File: config.mk
export PLATFORM = ihp-sg13g2
export DESIGN_NAME = mult_div_unit
export DESIGN_NICKNAME = d
export VERILOG_FILES = /design/src/rtl/mult_div_pkg.sv /design/src/rtl/booth_step.sv /design/src/rtl/mult_div_unit.sv
export SDC_FILE = /design/constraint.sdc
export NUM_CORES = 1
export LEC_CHECK = 0
export ABC_AREA = 0
export BUFFER_PORTS_ARGS = -buffer_cell sg13g2_buf_4
export CORE_UTILIZATION = 57
export CTS_BUF_LIST = sg13g2_buf_8
export CTS_CLUSTER_SIZE = 5
export DETAILED_ROUTE_END_ITERATION = 10
export PLACE_DENSITY = 0.76
export SLEW_MARGIN = 20
export SYNTH_ARGS = -nofsm -noshare
export SYNTH_HDL_FRONTEND = slang
export SYNTH_SLANG_ARGS = --single-unit
File: constraint.sdc
create_clock -name clock -period 3.1 [get_ports clock]
set_input_delay 0.465 -clock clock [delete_from_list [all_inputs] [get_ports clock]]
set_output_delay 0.465 -clock clock [all_outputs]
set_load 0.01 [all_outputs]
File: src/rtl/mult_div_pkg.sv
// Shared types and constants for the iterative multiply/divide unit.
package mult_div_pkg;

    localparam int unsigned MD_WIDTH = 32;
    localparam int unsigned MD_ITERS = 32;

    localparam logic OP_DIV  = 1'b0;
    localparam logic OP_MULT = 1'b1;

    typedef enum logic [1:0] {
        IDLE = 2'd0,
        RUN  = 2'd1,
        FIX  = 2'd2,
        DONE = 2'd3
    } mdState_t;

    // Two's-complement magnitude; the most negative value maps to itself as unsigned.
    function automatic logic [MD_WIDTH-1:0] absVal(input logic [MD_WIDTH-1:0] x);
        return x[MD_WIDTH-1] ? MD_WIDTH'(-x) : x;
    endfunction

endpackage

File: src/rtl/booth_step.sv
// One radix-2 Booth iteration: conditional add/subtract of M into A, then arithmetic shift right.
module booth_step #(
    parameter int unsigned W = 32
) (
    input  logic [2*W+1:0] acc,
    input  logic [W:0]     m,
    output logic [2*W+1:0] nextAcc
);

    logic [W:0] aPart;
    logic [W:0] aSum;

    always_comb begin
        aPart = acc[2*W+1:W+1];
        aSum  = aPart;
        case (acc[1:0])
            2'b01:   aSum = aPart + m;
            2'b10:   aSum = aPart - m;
            default: aSum = aPart;
        endcase
        nextAcc = {aSum[W], aSum, acc[W:1]};
    end

endmodule

File: src/rtl/mult_div_unit.sv
// Iterative signed Booth multiply / restoring divide serving the control FSM's MULT/DIV requests.
// Optional zero-divide trap enabled by defining MULT_DIV_DIV0_TRAP_EN.
module mult_div_unit
    import mult_div_pkg::*;
#(
    parameter int unsigned WIDTH = MD_WIDTH
) (
    input  logic             clock,
    input  logic             reset,
    input  logic             start,
    input  logic             op,
    input  logic [WIDTH-1:0] a,
    input  logic [WIDTH-1:0] b,
    output logic             busy,
    output logic             done,
    output logic [WIDTH-1:0] hi,
    output logic [WIDTH-1:0] lo,
    output logic             div_zero
);

    localparam int unsigned CNT_W = $clog2(MD_ITERS);
    localparam int unsigned ACC_W = 2*WIDTH + 2;

    mdState_t         state;
    logic             opReg;
    logic [CNT_W-1:0] iterCnt;
    logic [ACC_W-1:0] work;
    logic [ACC_W-1:0] boothNext;
    logic [ACC_W-1:0] divNext;
    logic [WIDTH:0]   mReg;
    logic             negQuo;
    logic             negRem;

    logic [WIDTH:0]   divShift;
    logic [WIDTH-1:0] divDiff;
    logic             divFits;
    logic [WIDTH-1:0] remMag;
    logic [WIDTH-1:0] quoMag;

    booth_step #(.W(WIDTH)) uBoothStep (
        .acc     (work),
        .m       (mReg),
        .nextAcc (boothNext)
    );

    // Divide layout: remainder in work[2W-1:W], dividend/quotient in work[W-1:0].
    always_comb begin
        remMag   = work[2*WIDTH-1:WIDTH];
        quoMag   = work[WIDTH-1:0];
        divShift = {remMag, quoMag[WIDTH-1]};
        divFits  = divShift >= {1'b0, mReg[WIDTH-1:0]};
        divDiff  = divShift[WIDTH-1:0] - mReg[WIDTH-1:0];
        divNext  = {2'b00, divFits ? divDiff : divShift[WIDTH-1:0],
                    quoMag[WIDTH-2:0], divFits};
    end

    always_ff @(posedge clock or negedge reset) begin
        if (!reset) begin
            state   <= IDLE;
            opReg   <= OP_DIV;
            iterCnt <= '0;
            work    <= '0;
            mReg    <= '0;
            negQuo  <= 1'b0;
            negRem  <= 1'b0;
            busy    <= 1'b0;
            done    <= 1'b0;
            hi      <= '0;
            lo      <= '0;
`ifdef MULT_DIV_DIV0_TRAP_EN
            div_zero <= 1'b0;
`endif
        end else begin
            case (state)
                IDLE: begin
                    if (start) begin
                        opReg   <= op;
                        iterCnt <= '0;
                        busy    <= 1'b1;
                        state   <= RUN;
                        if (op == OP_MULT) begin
                            work <= {{(WIDTH+1){1'b0}}, a, 1'b0};
                            mReg <= {b[WIDTH-1], b};
                        end else begin
                            work   <= {2'b00, {WIDTH{1'b0}}, absVal(a)};
                            mReg   <= {1'b0, absVal(b)};
                            negQuo <= a[WIDTH-1] ^ b[WIDTH-1];
                            negRem <= a[WIDTH-1];
                        end
`ifdef MULT_DIV_DIV0_TRAP_EN
                        if (op == OP_DIV && b == '0) begin
                            state    <= DONE;
                            done     <= 1'b1;
                            div_zero <= 1'b1;
                        end
`endif
                    end
                end
                RUN: begin
                    work    <= (opReg == OP_MULT) ? boothNext : divNext;
                    iterCnt <= iterCnt + CNT_W'(1);
                    if (iterCnt == CNT_W'(MD_ITERS - 1)) begin
                        if (opReg == OP_MULT) begin
                            hi    <= boothNext[2*WIDTH:WIDTH+1];
                            lo    <= boothNext[WIDTH:1];
                            done  <= 1'b1;
                            state <= DONE;
                        end else begin
                            state <= FIX;
                        end
                    end
                end
                FIX: begin
                    hi    <= negRem ? WIDTH'(-remMag) : remMag;
                    lo    <= negQuo ? WIDTH'(-quoMag) : quoMag;
                    done  <= 1'b1;
                    state <= DONE;
                end
                DONE: begin
                    done  <= 1'b0;
                    busy  <= 1'b0;
                    state <= IDLE;
`ifdef MULT_DIV_DIV0_TRAP_EN
                    div_zero <= 1'b0;
`endif
                end
                default: state <= IDLE;
            endcase
        end
    end

`ifndef MULT_DIV_DIV0_TRAP_EN
    assign div_zero = 1'b0;
`endif

endmodule

### Yosys cells after proc, flatten, opt, wreduce, memory -nomap -nowiden

Cells that the tools add are included.

| operators by class | value |
|---|---|
| add/sub/neg operators | 8 |
| $lt $le $gt $ge | 1 |
| eq/ne operators | 9 |
| multiplexer cells | 28 |
| bitwise logic cells | 2 |
| reductions and logical operators | 12 |

Operators by type and width:

| kind | number |
|---|---|
| 2-to-1 mux 32 bit | 9 |
| 2-to-1 mux 66 bit | 2 |
| one-hot mux 66 bit (2 select lines) | 1 |
| negation 32 bit | 4 |
| one-hot mux 32 bit (2 select lines) | 2 |
| 2-to-1 mux 33 bit | 2 |
| one-hot mux 33 bit (2 select lines) | 1 |
| adder 33 bit | 1 |
| greater-or-equal comparator 33 x 32 -> 1 bit | 1 |
| subtractor 33 bit | 1 |
| subtractor 32 bit | 1 |
| one-hot mux 5 bit (2 select lines) | 1 |
| AND reduction 3 bit | 3 |
| one-hot mux 2 bit (4 select lines) | 1 |
| AND reduction 2 bit | 4 |
| == test 2 bit, second input constant | 3 |
| inequality test 2 bit, second input constant | 3 |
| nonzero test 2 bit | 3 |
| adder 5 x 1 -> 5 bit, second input constant | 1 |
| == test 5 bit, second input constant | 1 |
| 2-to-1 mux 5 bit | 1 |
| == test 2 x 1 -> 1 bit, second input constant | 2 |
| 2-to-1 mux 1 bit | 4 |
| 2-to-1 mux 2 bit | 2 |
| other kinds (6) | 6 |

| word-level totals | value |
|---|---|
| bits in registers | 175 |
| input port bits | 68 |
| output and inout port bits | 67 |
| word-level logic and storage cells | 71 |

### Depth between registers and ports, before layout

Gate-level depths: netlist (run 1).

| depth | value |
|---|---|
| depth after elaboration | 5 |
| gate-level depth with buffers | 26 |
| depth with buffers taken out | 18 |

### Hierarchy

Synthesis (run 1) repeated with hierarchy kept, for this count alone.

| unflattened totals | value |
|---|---|
| cells, all modules | 2462 |
| area total of the unflattened synthesis | 30698.9 sq um |

By module, submodules not included:

| module | instances | cells each | area an instance (sq um) | seq. area each (sq um) |
|---|---|---|---|---|
| mult_div_unit | 1 | 1857 | 24666.8 | 8573.0 |
| booth_step | 1 | 605 | 6032.1 | 0.0 |

### Worst setup path before layout (run 1)

Ideal clock, no wire load.

| timing path | value |
|---|---|
| kind | register -> register |
| start | reg mReg[1] |
| end | reg hi[29] |
| setup time | 0.120 ns |
| arrival time | 3.097 ns |
| data required time | 2.980 ns |
| path slack | -0.117 ns |
| cell stages (with the launch flop) | 26 |
| path buffers | 7 |
| period minus slack after synthesis | 3.217 ns |
| cell sequence | dfrbpq_1 -> buf_8 -> nor4_2 -> nand4_1 -> buf_2 -> or4_1 -> buf_4 -> or4_1 -> buf_4 -> and2_1 -> buf_2 -> mux2_1 -> a22oi_1 -> a21oi_1 -> nand2b_1 -> a21o_1 -> o21ai_1 -> buf_1 -> a221oi_1 -> nor4_2 -> and2_1 -> buf_8 -> mux2_1 -> nand4_1 -> or4_1 -> nand3_1 |

| on the way | value |
|---|---|
| word-level cells in the longest chain between the ends | 5 |
| elaborated cells between the ends (all ways) | 6 |
| those cells by class | 2 x add/sub; 4 x mux |

RTL lines:

| what | RTL line | RTL |
|---|---|---|
| start, declared | mult_div_unit.sv:30 | `logic [WIDTH:0] mReg;` |
| start signal, assigned | mult_div_unit.sv:83 | `mReg <= {b[WIDTH-1], b};` |
| start signal, assigned | mult_div_unit.sv:86 | `mReg <= {1'b0, absVal(b)};` |
| subtractor 33 bit or adder 33 bit (tied branches) | booth_step.sv:18, booth_step.sv:17 |  |
| one-hot mux 33 bit (2 select lines) * | booth_step.sv:16 | `case (acc[1:0])` |
| 2-to-1 mux 32 bit * | mult_div_unit.sv:103 | `if (opReg == OP_MULT) begin` |
| 2-to-1 mux 32 bit * | mult_div_unit.sv:102 | `if (iterCnt == CNT_W'(MD_ITERS - 1)) begin` |
| one-hot mux 32 bit (2 select lines) * | mult_div_unit.sv:74 | `case (state)` |
| end signal, assigned | mult_div_unit.sv:104 | `hi <= boothNext[2*WIDTH:WIDTH+1];` |
| end signal, assigned | mult_div_unit.sv:114 | `hi <= negRem ? WIDTH'(-remMag) : remMag;` |
| end, declared | mult_div_unit.sv:16 | `output logic [WIDTH-1:0] hi,` |

Every way passes the cells marked *; elsewhere a longest branch is shown, timed or not. The select of a mux whose other input is x is not followed.
A chain may end at the register's enable or synchronous reset.

### Final worst setup path (run 1)

| timing path | value |
|---|---|
| start | reg mReg[2] |
| end | reg work[46] |

| on the way | value |
|---|---|
| word-level cells in the longest chain between the ends | 4 |
| elaborated cells between the ends (all ways) | 8 |
| those cells by class | 3 x add/sub; 1 x order compare; 4 x mux |

RTL lines:

| what | RTL line | RTL |
|---|---|---|
| subtractor 33 bit (tied with other cells) | booth_step.sv:18 | `2'b10: aSum = aPart - m;` |
| one-hot mux 33 bit (2 select lines) or 2-to-1 mux 32 bit (tied branches) | booth_step.sv:16, mult_div_unit.sv:53 |  |
| 2-to-1 mux 66 bit * | mult_div_unit.sv:100 | `work <= (opReg == OP_MULT) ? boothNext : divNext;` |
| one-hot mux 66 bit (2 select lines) * | mult_div_unit.sv:74 |  |
| end signal, assigned | mult_div_unit.sv:82 | `work <= {{(WIDTH+1){1'b0}}, a, 1'b0};` |
| end signal, assigned | mult_div_unit.sv:85 | `work <= {2'b00, {WIDTH{1'b0}}, absVal(a)};` |
| end signal, assigned | mult_div_unit.sv:100 |  |
| end, declared | mult_div_unit.sv:27 | `logic [ACC_W-1:0] work;` |

Every way passes the cells marked *; elsewhere a longest branch is shown, timed or not.

==> results of run 1 <==
area by class of cell:
class,count,area share (%)
Clock buffer,49,3.279
Clock inverter,14,0.2162
Inverter,85,1.328
Multi-Input combinational cell,1865,53.25
Sequential cell,174,24.20
Tie cell,1,0.02059
Timing Repair Buffer,677,17.70
cells by family after synthesis:
kind of cell,Yosys count
xor+xnor,218
mux,44
simple gates,948
other cells,1
compound gates,655
flops,174
buf+inv,397
Yosys cell counts, drive strengths merged (15+ instances only):
cell | count | area, µm²
nand3 | 79 | 716.7
buf | 311 | 2725
nor2 | 254 | 1847
or4 | 15 | 217.7
o21ai | 322 | 2921
xor2 | 51 | 740.3
or2 | 37 | 335.7
a21o | 32 | 406.4
nand2 | 273 | 1981
xnor2 | 167 | 2424
nor4 | 37 | 479.0
inv | 85 | 468.1
nor2b | 37 | 346.6
a22oi | 38 | 412.2
nand4 | 17 | 185.1
and2 | 33 | 299.4
a21oi | 219 | 1998
dfrbpq | 174 | 8524
nor3 | 65 | 618.7
nand3b | 15 | 190.5
a221oi | 44 | 638.7
mux2 | 44 | 798.3
nand2b | 58 | 526.2
power breakdown:
group	switching, µW	total, µW	internal [µW]
Sequential	789	5300	4510
Combinational	6570	11800	5220
Clock	740	1910	1170
routing by layer:
layer	up-vias	GRT usage [%]	share of wire [%]
Metal5	-	0	0.063
Metal1	9153	-	-
Metal2	8530	33.27	48
Metal3	1009	21.53	43
Metal4	12	0.9440	8.9
through the flow:
stage | power, µW | cell area, µm²
3_3_place_gp | 15420 | 32710
4_1_cts | 18130 | 34730
3_5_place_dp | 15730 | 32710
6_report | 19000 | 35250
5_1_grt | 20290 | 35250
2_1_floorplan | 12910 | 30210
worst min-delay path, cell delays in order, from the launching register on:
cell and delay, ns:
dfrbpq_1 0.17, nand2_1 0.04, o21ai_1 0.04
final timing paths:
kind                       slack, ns                 from                   end
min reg2reg                     0.28   hi[22]$_DFFE_PN0P_    hi[22]$_DFFE_PN0P_
min in group asynchronous       0.56                reset  work[48]$_DFFE_PN0P_
max reg2reg                    -0.30  mReg[2]$_DFFE_PN0P_  work[46]$_DFFE_PN0P_
min                             0.28   hi[22]$_DFFE_PN0P_    hi[22]$_DFFE_PN0P_
max in group asynchronous       1.84                reset  mReg[27]$_DFFE_PN0P_
max                            -0.30  mReg[2]$_DFFE_PN0P_  work[46]$_DFFE_PN0P_
state kept, by name, summed over array words and instances, names as in the netlist:
signal and count:
state 2, hi 32, mReg 33, work 65
done 1, negQuo 1, opReg 1, lo 32
busy 1, negRem 1, iterCnt 5
repair_timing:
item                                    in CTS  in global routing
pin swaps                                   41                 73
setup buffers                               81                 55
endpoints found under the setup margin      43                 55
resized for setup                           35                 59
==> impl_metrics.json, run 1 <==
{
  "clkTransAtPathRegs_ns": 0.03,
  "drtAntennaViolNets": 0,
  "critical_path.endpoint_type": "flop",
  "cts_buffer_depth": 3,
  "fin_tns_setup_ns": -6.367,
  "hold_viol": 0,
  "p_leak_uw": 1.271,
  "synth-xor-area-share_pct": 10.48,
  "fin_crit_sh_pct": 109.7,
  "drt_iter0_drc": 1519,
  "root_buffer": "buf_8",
  "skew_ns": 0.01446,
  "violations": "max-fanout violations, negative setup slack",
  "arrival_ns": 3.59,
  "synth_nets": 2505,
  "final_common_cell": "buf_1",
  "cp_common_cell": "buf_1",
  "antenna_found_initial": 0,
  "overflow": 0,
  "rr_worst_depth": 30,
  "netlist_area_um2": 30190,
  "die_w_um": 265.1,
  "wl_metal3_um": 32420,
  "cts_tree": "built",
  "yosysWarnings": 1,
  "muxShareOfSynthArea_pct": 2.645,
  "final_util_pct": 67.73,
  "ios": 135,
  "stdcell_count": 2865,
  "diodes": 0,
  "grt_usage_pct": 13.64,
  "clk_latency_ns": 0.32,
  "crit_family": "compound AO/OA/AOI/OAI gates",
  "grt_pass1_vias": 17552,
  "yosys.area_share.simple_pct": 26.87,
  "crit_cells": 30,
  "nFillCells": 2635,
  "ff_latch_area_um2": 8529,
  "p_per_area_nw_per_um2": 539.0,
  "crit_type": "reg2reg",
  "fin_crit_ns": 3.402,
  "fmax_mhz": 294.0,
  "cp_max_fo": 7,
  "min_path_cells": 2,
  "ir_drop_mv": 28.02,
  "avgSynthCellArea_um2": 12.39,
  "crit_buf_inv": 13,
  "dp.cells": 2694,
  "coreArea_um2": 52040,
  "outcome": "finished, violations left",
  "num_vias": 18704,
  "drt-total-wl_um": 75110,
  "slew_viol_final": 0,
  "drv_fanout": 1,
  "die_h_um": 265.1,
  "setup_ws_ns": -0.3017,
  "rsz0062_at_grt": "yes",
  "drt-metal2-wl_um": 35920,
  "multi_input_area_um2": 18770,
  "nNetsFinal": 2921,
  "hpwl_um": 57370,
  "drive_above_1_share_pct": 11.55,
  "syn2layout_area_growth_pct": 16.75,
  "gp_congestion": 0.5136,
  "cp-start-kind": "flop",
  "crit_path_max_incr_delay_ns": 0.20,
  "setup_viol_count_final": 46,
  "synth_compound_area_share_pct": 21.12,
  "cts-buffers-inserted": 49,
  "syn_inst": 2437,
  "rows": 60,
  "dieArea_um2": 70300,
  "required_ns": 3.29,
  "max_slew_margin_pct": 76.30,
  "start_util_pct": 58.02,
  "clock-sinks": 174,
  "cts_htree_levels": 5,
  "synthFlopType": "dfrbpq_1",
  "worst_hold_slack_ns": 0.2830,
  "max_cap_viol_count": 0,
  "ys_ff_latch": 174,
  "post_drt_wl_per_cell_um": 26.22,
  "dr.pass1.iters": 5,
  "hold_buffers": 0,
  "drc": 0,
  "pre_cts_ws_ns": -0.3488,
  "grt_max_degree": 17,
  "final_cell_mix": "471 x buf_1, 322 x o21ai_1, 270 x nand2_1, 242 x nor2_1, 211 x a21oi_1",
  "yosysUniqueCellTypes": 37,
  "wl_metal4_um": 6714,
  "grt_first_pass_wirelength_um": 115600,
  "vias_per_cell": 6.528,
  "hp-class": "reg2reg",
  "crit_slowest_cell": "a221oi_1",
  "port_buffers": 133,
  "ys_seq_area_share_pct": 28.24,
  "worst_pin_slew_ns": 0.5942,
  "synth_comb_area_leader": "simple AND/OR/NAND/NOR gates",
  "num_tap_cells": 0
}
Note: power is estimated with default switching activity, not from simulation.
==> run 2: changes to the inputs <==
--- a/config.mk
+++ b/config.mk
@@ -11,7 +11,7 @@
 export CTS_BUF_LIST = sg13g2_buf_8
 export CTS_CLUSTER_SIZE = 5
 export DETAILED_ROUTE_END_ITERATION = 10
-export PLACE_DENSITY = 0.76
+export PLACE_DENSITY_LB_ADDON = 0.08
 export SLEW_MARGIN = 20
 export SYNTH_ARGS = -nofsm -noshare
 export SYNTH_HDL_FRONTEND = slang
==> run 2 against run 1 <==
Power is 0.32% higher. Sequential share of layout area is 0.073 points lower. Setup slack worse by 0.026 ns. Flip-flop and latch count stayed put. Hold slack worse by 0.0019 ns. Largest power group unchanged. Largest cell class unchanged. The flow still finishes with violations (max-fanout violations, negative setup slack).
==> impl_metrics.json, run 2 (synthesis results as in run 1) <==
{
  "required_ns": 3.29,
  "p_per_area_nw_per_um2": 538.9,
  "fin_tns_setup_ns": -3.340,
  "final_common_cell": "buf_1",
  "dieArea_um2": 70300,
  "start_util_pct": 58.02,
  "drt_iter0_drc": 1363,
  "wl_metal3_um": 33980,
  "reg_top3": "work: 65 flops, mReg: 33 flops",
  "port_buffers": 133,
  "rsz0062_at_grt": "yes",
  "largest_register": "work",
  "violations": "max-fanout violations, negative setup slack",
  "overflow": 0,
  "dp.cells": 2715,
  "dr.pass1.iters": 5,
  "rows": 60,
  "grt_pass1_vias": 17536,
  "drt-metal2-wl_um": 35980,
  "worst_pin_slew_ns": 0.7544,
  "ios": 135,
  "setup_viol_count_final": 26,
  "setup_ws_ns": -0.3282,
  "post_drt_wl_per_cell_um": 25.92,
  "coreArea_um2": 52040,
  "slew_viol_final": 0,
  "largest_reg_flops": 65,
  "hpwl_um": 57990,
  "cp_common_cell": "a221oi_1",
  "fmax_mhz": 291.7,
  "clock-sinks": 174,
  "cp_max_fo": 5,
  "antenna_found_initial": 0,
  "max_slew_margin_pct": 69.91,
  "arrival_ns": 3.62,
  "wl_metal4_um": 4599,
  "drt-total-wl_um": 74650,
  "grt_first_pass_wirelength_um": 115600,
  "drtAntennaViolNets": 0,
  "drv_fanout": 1,
  "root_buffer": "buf_8",
  "num_vias": 18530,
  "cts-buffers-inserted": 49,
  "cts_buffer_depth": 3,
  "syn2layout_area_growth_pct": 17.15,
  "diodes": 0,
  "cts_tree": "built",
  "outcome": "finished, violations left",
  "ir_drop_mv": 20.90,
  "crit_slowest_cell": "a221oi_1",
  "num_tap_cells": 0,
  "nNetsFinal": 2936,
  "grt_usage_pct": 13.69,
  "fin_crit_ns": 3.428,
  "skew_ns": 0.006670,
  "critical_path.endpoint_type": "flop",
  "cp_cell_sequence": "buf_8 -> buf_2 -> a22oi_1 -> nor2_1 -> a221oi_1 -> buf_1 -> or4_1 -> nand3_1 -> buf_4 -> a221oi_1 -> a21o_1 -> a22oi_1 -> nand3b_1 -> a221oi_1 -> or3_2 -> a221oi_1 -> nor4_2 -> and2_2 -> mux2_1 -> nand4_1 -> buf_2 -> mux2_1 -> nand2_1",
  "gp_congestion": 0.4960,
  "die_w_um": 265.1,
  "die_h_um": 265.1,
  "vias_per_cell": 6.434,
  "clkTransAtPathRegs_ns": 0.03,
  "pre_cts_ws_ns": -0.2464,
  "final_util_pct": 67.97,
  "fin_crit_sh_pct": 110.6,
  "max_cap_viol_count": 0,
  "stdcell_count": 2880,
  "drive_above_1_share_pct": 11.18,
  "hp-class": "reg2reg",
  "clk_latency_ns": 0.31,
  "drc": 0,
  "final_cell_mix": "503 x buf_1, 322 x o21ai_1, 268 x nand2_1, 242 x nor2_1, 208 x a21oi_1",
  "cts_htree_levels": 5,
  "cp-start-kind": "flop",
  "crit_type": "reg2reg",
  "grt_max_degree": 17,
  "crit_path_max_incr_delay_ns": 0.24,
  "hold_viol": 0,
  "p_leak_uw": 1.245
}
## run 2: worst paths after layout
check,start,endpoint,slack (ns),cells past startpoint
min in group asynchronous,reset,work[26]$_DFFE_PN0P_,0.59,2
max reg2reg,mReg[1]$_DFFE_PN0P_,work[62]$_DFFE_PN0P_,-0.33,23
max,mReg[1]$_DFFE_PN0P_,work[62]$_DFFE_PN0P_,-0.33,23
min,hi[25]$_DFFE_PN0P_,hi[25]$_DFFE_PN0P_,0.28,2
min reg2reg,hi[25]$_DFFE_PN0P_,hi[25]$_DFFE_PN0P_,0.28,2
max in group asynchronous,reset,hi[2]$_DFFE_PN0P_,1.91,4
## run 2: critical path: cells and delay by family (launching register included)
family | cells | cell delay [ns]
and+or+nand+nor | 9 | 1.25
DFF | 1 | 0.21
AOI/OAI and AO/OA | 7 | 1.06
buffers and inverters | 5 | 0.53
muxes | 2 | 0.24
## run 2: report_power, final
group	switching [µW]	total, µW	internal, µW
Combinational	6550	11800	5290
Sequential	786	5300	4510
Clock	750	1920	1170
Total	8080	19100	11000
## run 2: stage by stage
stage | total power [µW] | area, µm² | hold WS [ns]
2_1_floorplan | 12910 | 30210 | 0.2830
3_3_place_gp | 15600 | 32870 | 0.2733
3_5_place_dp | 15860 | 32870 | 0.2785
4_1_cts | 18230 | 34810 | 0.2862
5_1_grt | 20400 | 35370 | 0.3008
6_report | 19060 | 35370 | 0.2811
## run 2: area by class of cell
cell class                      count  area [µm²]
Clock buffer                       49        1156
Fill cell                        2717       16670
Timing Repair Buffer              692        6325
Tie cell                            1       7.258
Sequential cell                   174        8533
Clock inverter                     14       76.20
Multi-Input combinational cell   1865       18800
Inverter                           85       468.1
## run 2: repair_timing
action	4_1_cts	5_1_grt
hold buffers	0	0
setup buffers	84	61
resized for setup	24	68
endpoints found under the setup margin	44	55
pin swaps	39	56
## run 2: routing by layer
metal,up-vias,global-route usage (%),part of all wire [%]
Metal5,-,0,0.11
Metal3,772,22.40,46
Metal2,8553,32.99,48
Metal1,9195,-,-
Metal4,10,0.3678,6.2
==> run 3: changes to the inputs <==
--- a/config.mk
+++ b/config.mk
@@ -7,7 +7,9 @@
 export LEC_CHECK = 0
 export ABC_AREA = 0
 export BUFFER_PORTS_ARGS = -buffer_cell sg13g2_buf_4
-export CORE_UTILIZATION = 57
+export CELL_PAD_IN_SITES_DETAIL_PLACEMENT = 0
+export CELL_PAD_IN_SITES_GLOBAL_PLACEMENT = 1
+export CORE_UTILIZATION = 44
 export CTS_BUF_LIST = sg13g2_buf_8
 export CTS_CLUSTER_SIZE = 5
 export DETAILED_ROUTE_END_ITERATION = 10
==> constraint.sdc (replaced) <==
create_clock -name clock -period 3.1 [get_ports clock]
set_input_delay 0.465 -clock clock [delete_from_list [all_inputs] [get_ports clock]]
set_output_delay 0.465 -clock clock [all_outputs]
set_load 0.05 [all_outputs]
==> run 3 against run 2 <==
The flow still finishes with violations (max-fanout violations, negative setup slack). Maximum frequency up 0.86%. Cell count down 0.87%. Setup slack improved by 0.029 ns. Combinational power about the same. Clock skew rose by 0.0052 ns. Via count shrank 3.8%. Die area up 25%. Sequential power is essentially flat. Largest power group unchanged.
==> impl_metrics.json, run 3 (synthesis results as in run 1) <==
{
  "fin_crit_ns": 3.399,
  "antenna_found_initial": 0,
  "num_tap_cells": 0,
  "crit_cells": 23,
  "setup_ws_ns": -0.2989,
  "critical_path.endpoint_type": "flop",
  "die_w_um": 296.9,
  "drc": 0,
  "min_from": "state[0]$_DFFE_PN0P_",
  "pre_cts_ws_ns": -0.2710,
  "slew_viol_final": 0,
  "cts_buffer_depth": 3,
  "ff_latch_area_um2": 8531,
  "skew_ns": 0.01186,
  "syn2layout_area_growth_pct": 16.38,
  "hold_viol": 0,
  "root_buffer": "buf_8",
  "violations": "max-fanout violations, negative setup slack",
  "clkTransAtPathRegs_ns": 0.03,
  "port_buffers": 133,
  "cp-start-kind": "flop",
  "r2r_slack_ns": -0.30,
  "worst_r2r_startpoint": "mReg[2]$_DFFE_PN0P_",
  "post_drt_wl_per_cell_um": 27.36,
  "multi_input_area_um2": 18760,
  "p_leak_uw": 2.173,
  "cts_tree": "built",
  "num_vias": 17830,
  "final_util_pct": 52.25,
  "largest_register": "work",
  "clk_latency_ns": 0.33,
  "start_util_pct": 44.90,
  "cp_cell_sequence": "nor4_2 -> buf_8 -> buf_1 -> nand3_1 -> a21o_1 -> a21oi_2 -> o21ai_1 -> a221oi_1 -> a21o_1 -> a22oi_1 -> buf_2 -> nand3b_1 -> a221oi_1 -> or3_1 -> a221oi_1 -> nor4_2 -> buf_2 -> nand3_1 -> buf_1 -> a21oi_1 -> xor2_1 -> o21ai_1 -> o21ai_1",
  "coreArea_um2": 67240,
  "crit_family": "compound AO/OA/AOI/OAI gates",
  "die_h_um": 296.9,
  "max_slew_margin_pct": 79.72,
  "drv_fanout": 1,
  "hold_buffers": 0,
  "cts-buffers-inserted": 49,
  "max_cap_viol_count": 0,
  "final_common_cell": "buf_1",
  "grt_max_degree": 17,
  "dieArea_um2": 88170,
  "crit_path_max_incr_delay_ns": 0.23,
  "gp_congestion": 0.5003,
  "grt_first_pass_wirelength_um": 118100,
  "grt_usage_pct": 11.27,
  "clock-sinks": 174,
  "crit_type": "reg2reg",
  "vias_per_cell": 6.245,
  "reg_top3": "work: 65 flops, mReg: 33 flops",
  "drt_iter0_drc": 837,
  "rr_worst_depth": 23,
  "nFillCells": 4104,
  "rows": 68,
  "drtAntennaViolNets": 0,
  "dr.pass1.iters": 5,
  "fmax_mhz": 294.2,
  "required_ns": 3.29,
  "grt_pass1_vias": 17627,
  "diodes": 0,
  "worst_hold_slack_ns": 0.2794,
  "overflow": 0,
  "outcome": "finished, violations left",
  "nNetsFinal": 2911,
  "arrival_ns": 3.59,
  "hpwl_um": 62490,
  "drive_above_1_share_pct": 11.24,
  "final_cell_mix": "469 x buf_1, 322 x o21ai_1, 268 x nand2_1, 246 x nor2_1, 213 x a21oi_1",
  "crit_buf_inv": 5,
  "drt-total-wl_um": 78110,
  "largest_reg_flops": 65,
  "hp-class": "reg2reg",
  "fin_crit_sh_pct": 109.6,
  "cp_max_fo": 5,
  "cp-endpoint": "work[64]$_DFFE_PN0P_",
  "crit_slowest_cell": "nor4_2",
  "rsz0062_at_grt": "yes",
  "critPathLaunch": "mReg[2]$_DFFE_PN0P_",
  "worst_pin_slew_ns": 0.5085,
  "setup_viol_count_final": 39,
  "cts_htree_levels": 5,
  "r2r_end": "work[64]$_DFFE_PN0P_",
  "ios": 135,
  "p_per_area_nw_per_um2": 551.6,
  "ir_drop_mv": 20.22
}
-- run 3: final cells by class --
type	count	area share, %
inverter	85	1.332
sequential	174	24.28
clock inverter	14	0.2169
tie	1	0.02066
clock buffer	49	3.289
multi-input combinational	1865	53.38
timing repair buffer	667	17.47
-- run 3: repair_timing --
| action | in CTS | in global routing |
|---|---|---|
| gates resized for setup | 35 | 52 |
| setup buffers | 39 | 71 |
| pin swaps | 36 | 57 |
| endpoints found under the setup margin | 42 | 50 |
-- run 3: stage by stage --
stage | power [µW] | cells | instance area (µm²) | setup TNS, ns
after floorplan | 13390 | 2437 | 30210 | -0.01118
after global placement | 16430 | 2706 | 32820 | -4.628
after detailed placement | 16560 | 2706 | 32820 | -8.299
after CTS | 18790 | 2806 | 34500 | -1.813
after global routing | 20760 | 2855 | 35140 | -12.37
final | 19380 | 2855 | 35140 | -3.835
-- run 3: how the worst min path moves through the flow --
stage	endpoint	slack, ns	depth (start not counted)
2_1_floorplan	iterCnt[4]$_DFFE_PN0P_	0.28	1
3_3_place_gp	hi[22]$_DFFE_PN0P_	0.27	2
3_5_place_dp	busy$_DFFE_PN0P_	0.28	1
4_1_cts	hi[24]$_DFFE_PN0P_	0.29	2
5_1_grt	mReg[0]$_DFFE_PN0P_	0.29	3
6_report	busy$_DFFE_PN0P_	0.28	1
-- run 3: metal layers --
layer | wire length (µm) | GRT usage [%] | up-vias | part of all wire (%)
Metal1 | - | - | 9129 | -
Metal4 | 2422 | 0.1063 | 2 | 3.1
Metal3 | 39320 | 20.79 | 415 | 50
Metal2 | 36340 | 24.43 | 8284 | 47
Metal5 | 22 | 0 | - | 0.028
-- run 3: worst register-to-register path: stages (launching register included) --
cell and delay, ns:
dfrbpq_2 0.21, nor4_2 0.18, buf_8 0.12, buf_1 0.09
nand3_1 0.11, a21o_1 0.18, a21oi_2 0.08, o21ai_1 0.08
a221oi_1 0.16, a21o_1 0.18, a22oi_1 0.08, buf_2 0.11
nand3b_1 0.17, a221oi_1 0.22, or3_1 0.18, a221oi_1 0.12
nor4_2 0.23, buf_2 0.14, nand3_1 0.14, buf_1 0.11
a21oi_1 0.08, xor2_1 0.15, o21ai_1 0.08, o21ai_1 0.09
-- run 3: report_power, final --
part / internal [µW] / total [µW] / switching [µW]
logic: 5150 / 12100 / 6990
clock network: 1170 / 1920 / 747
registers: 4510 / 5320 / 804
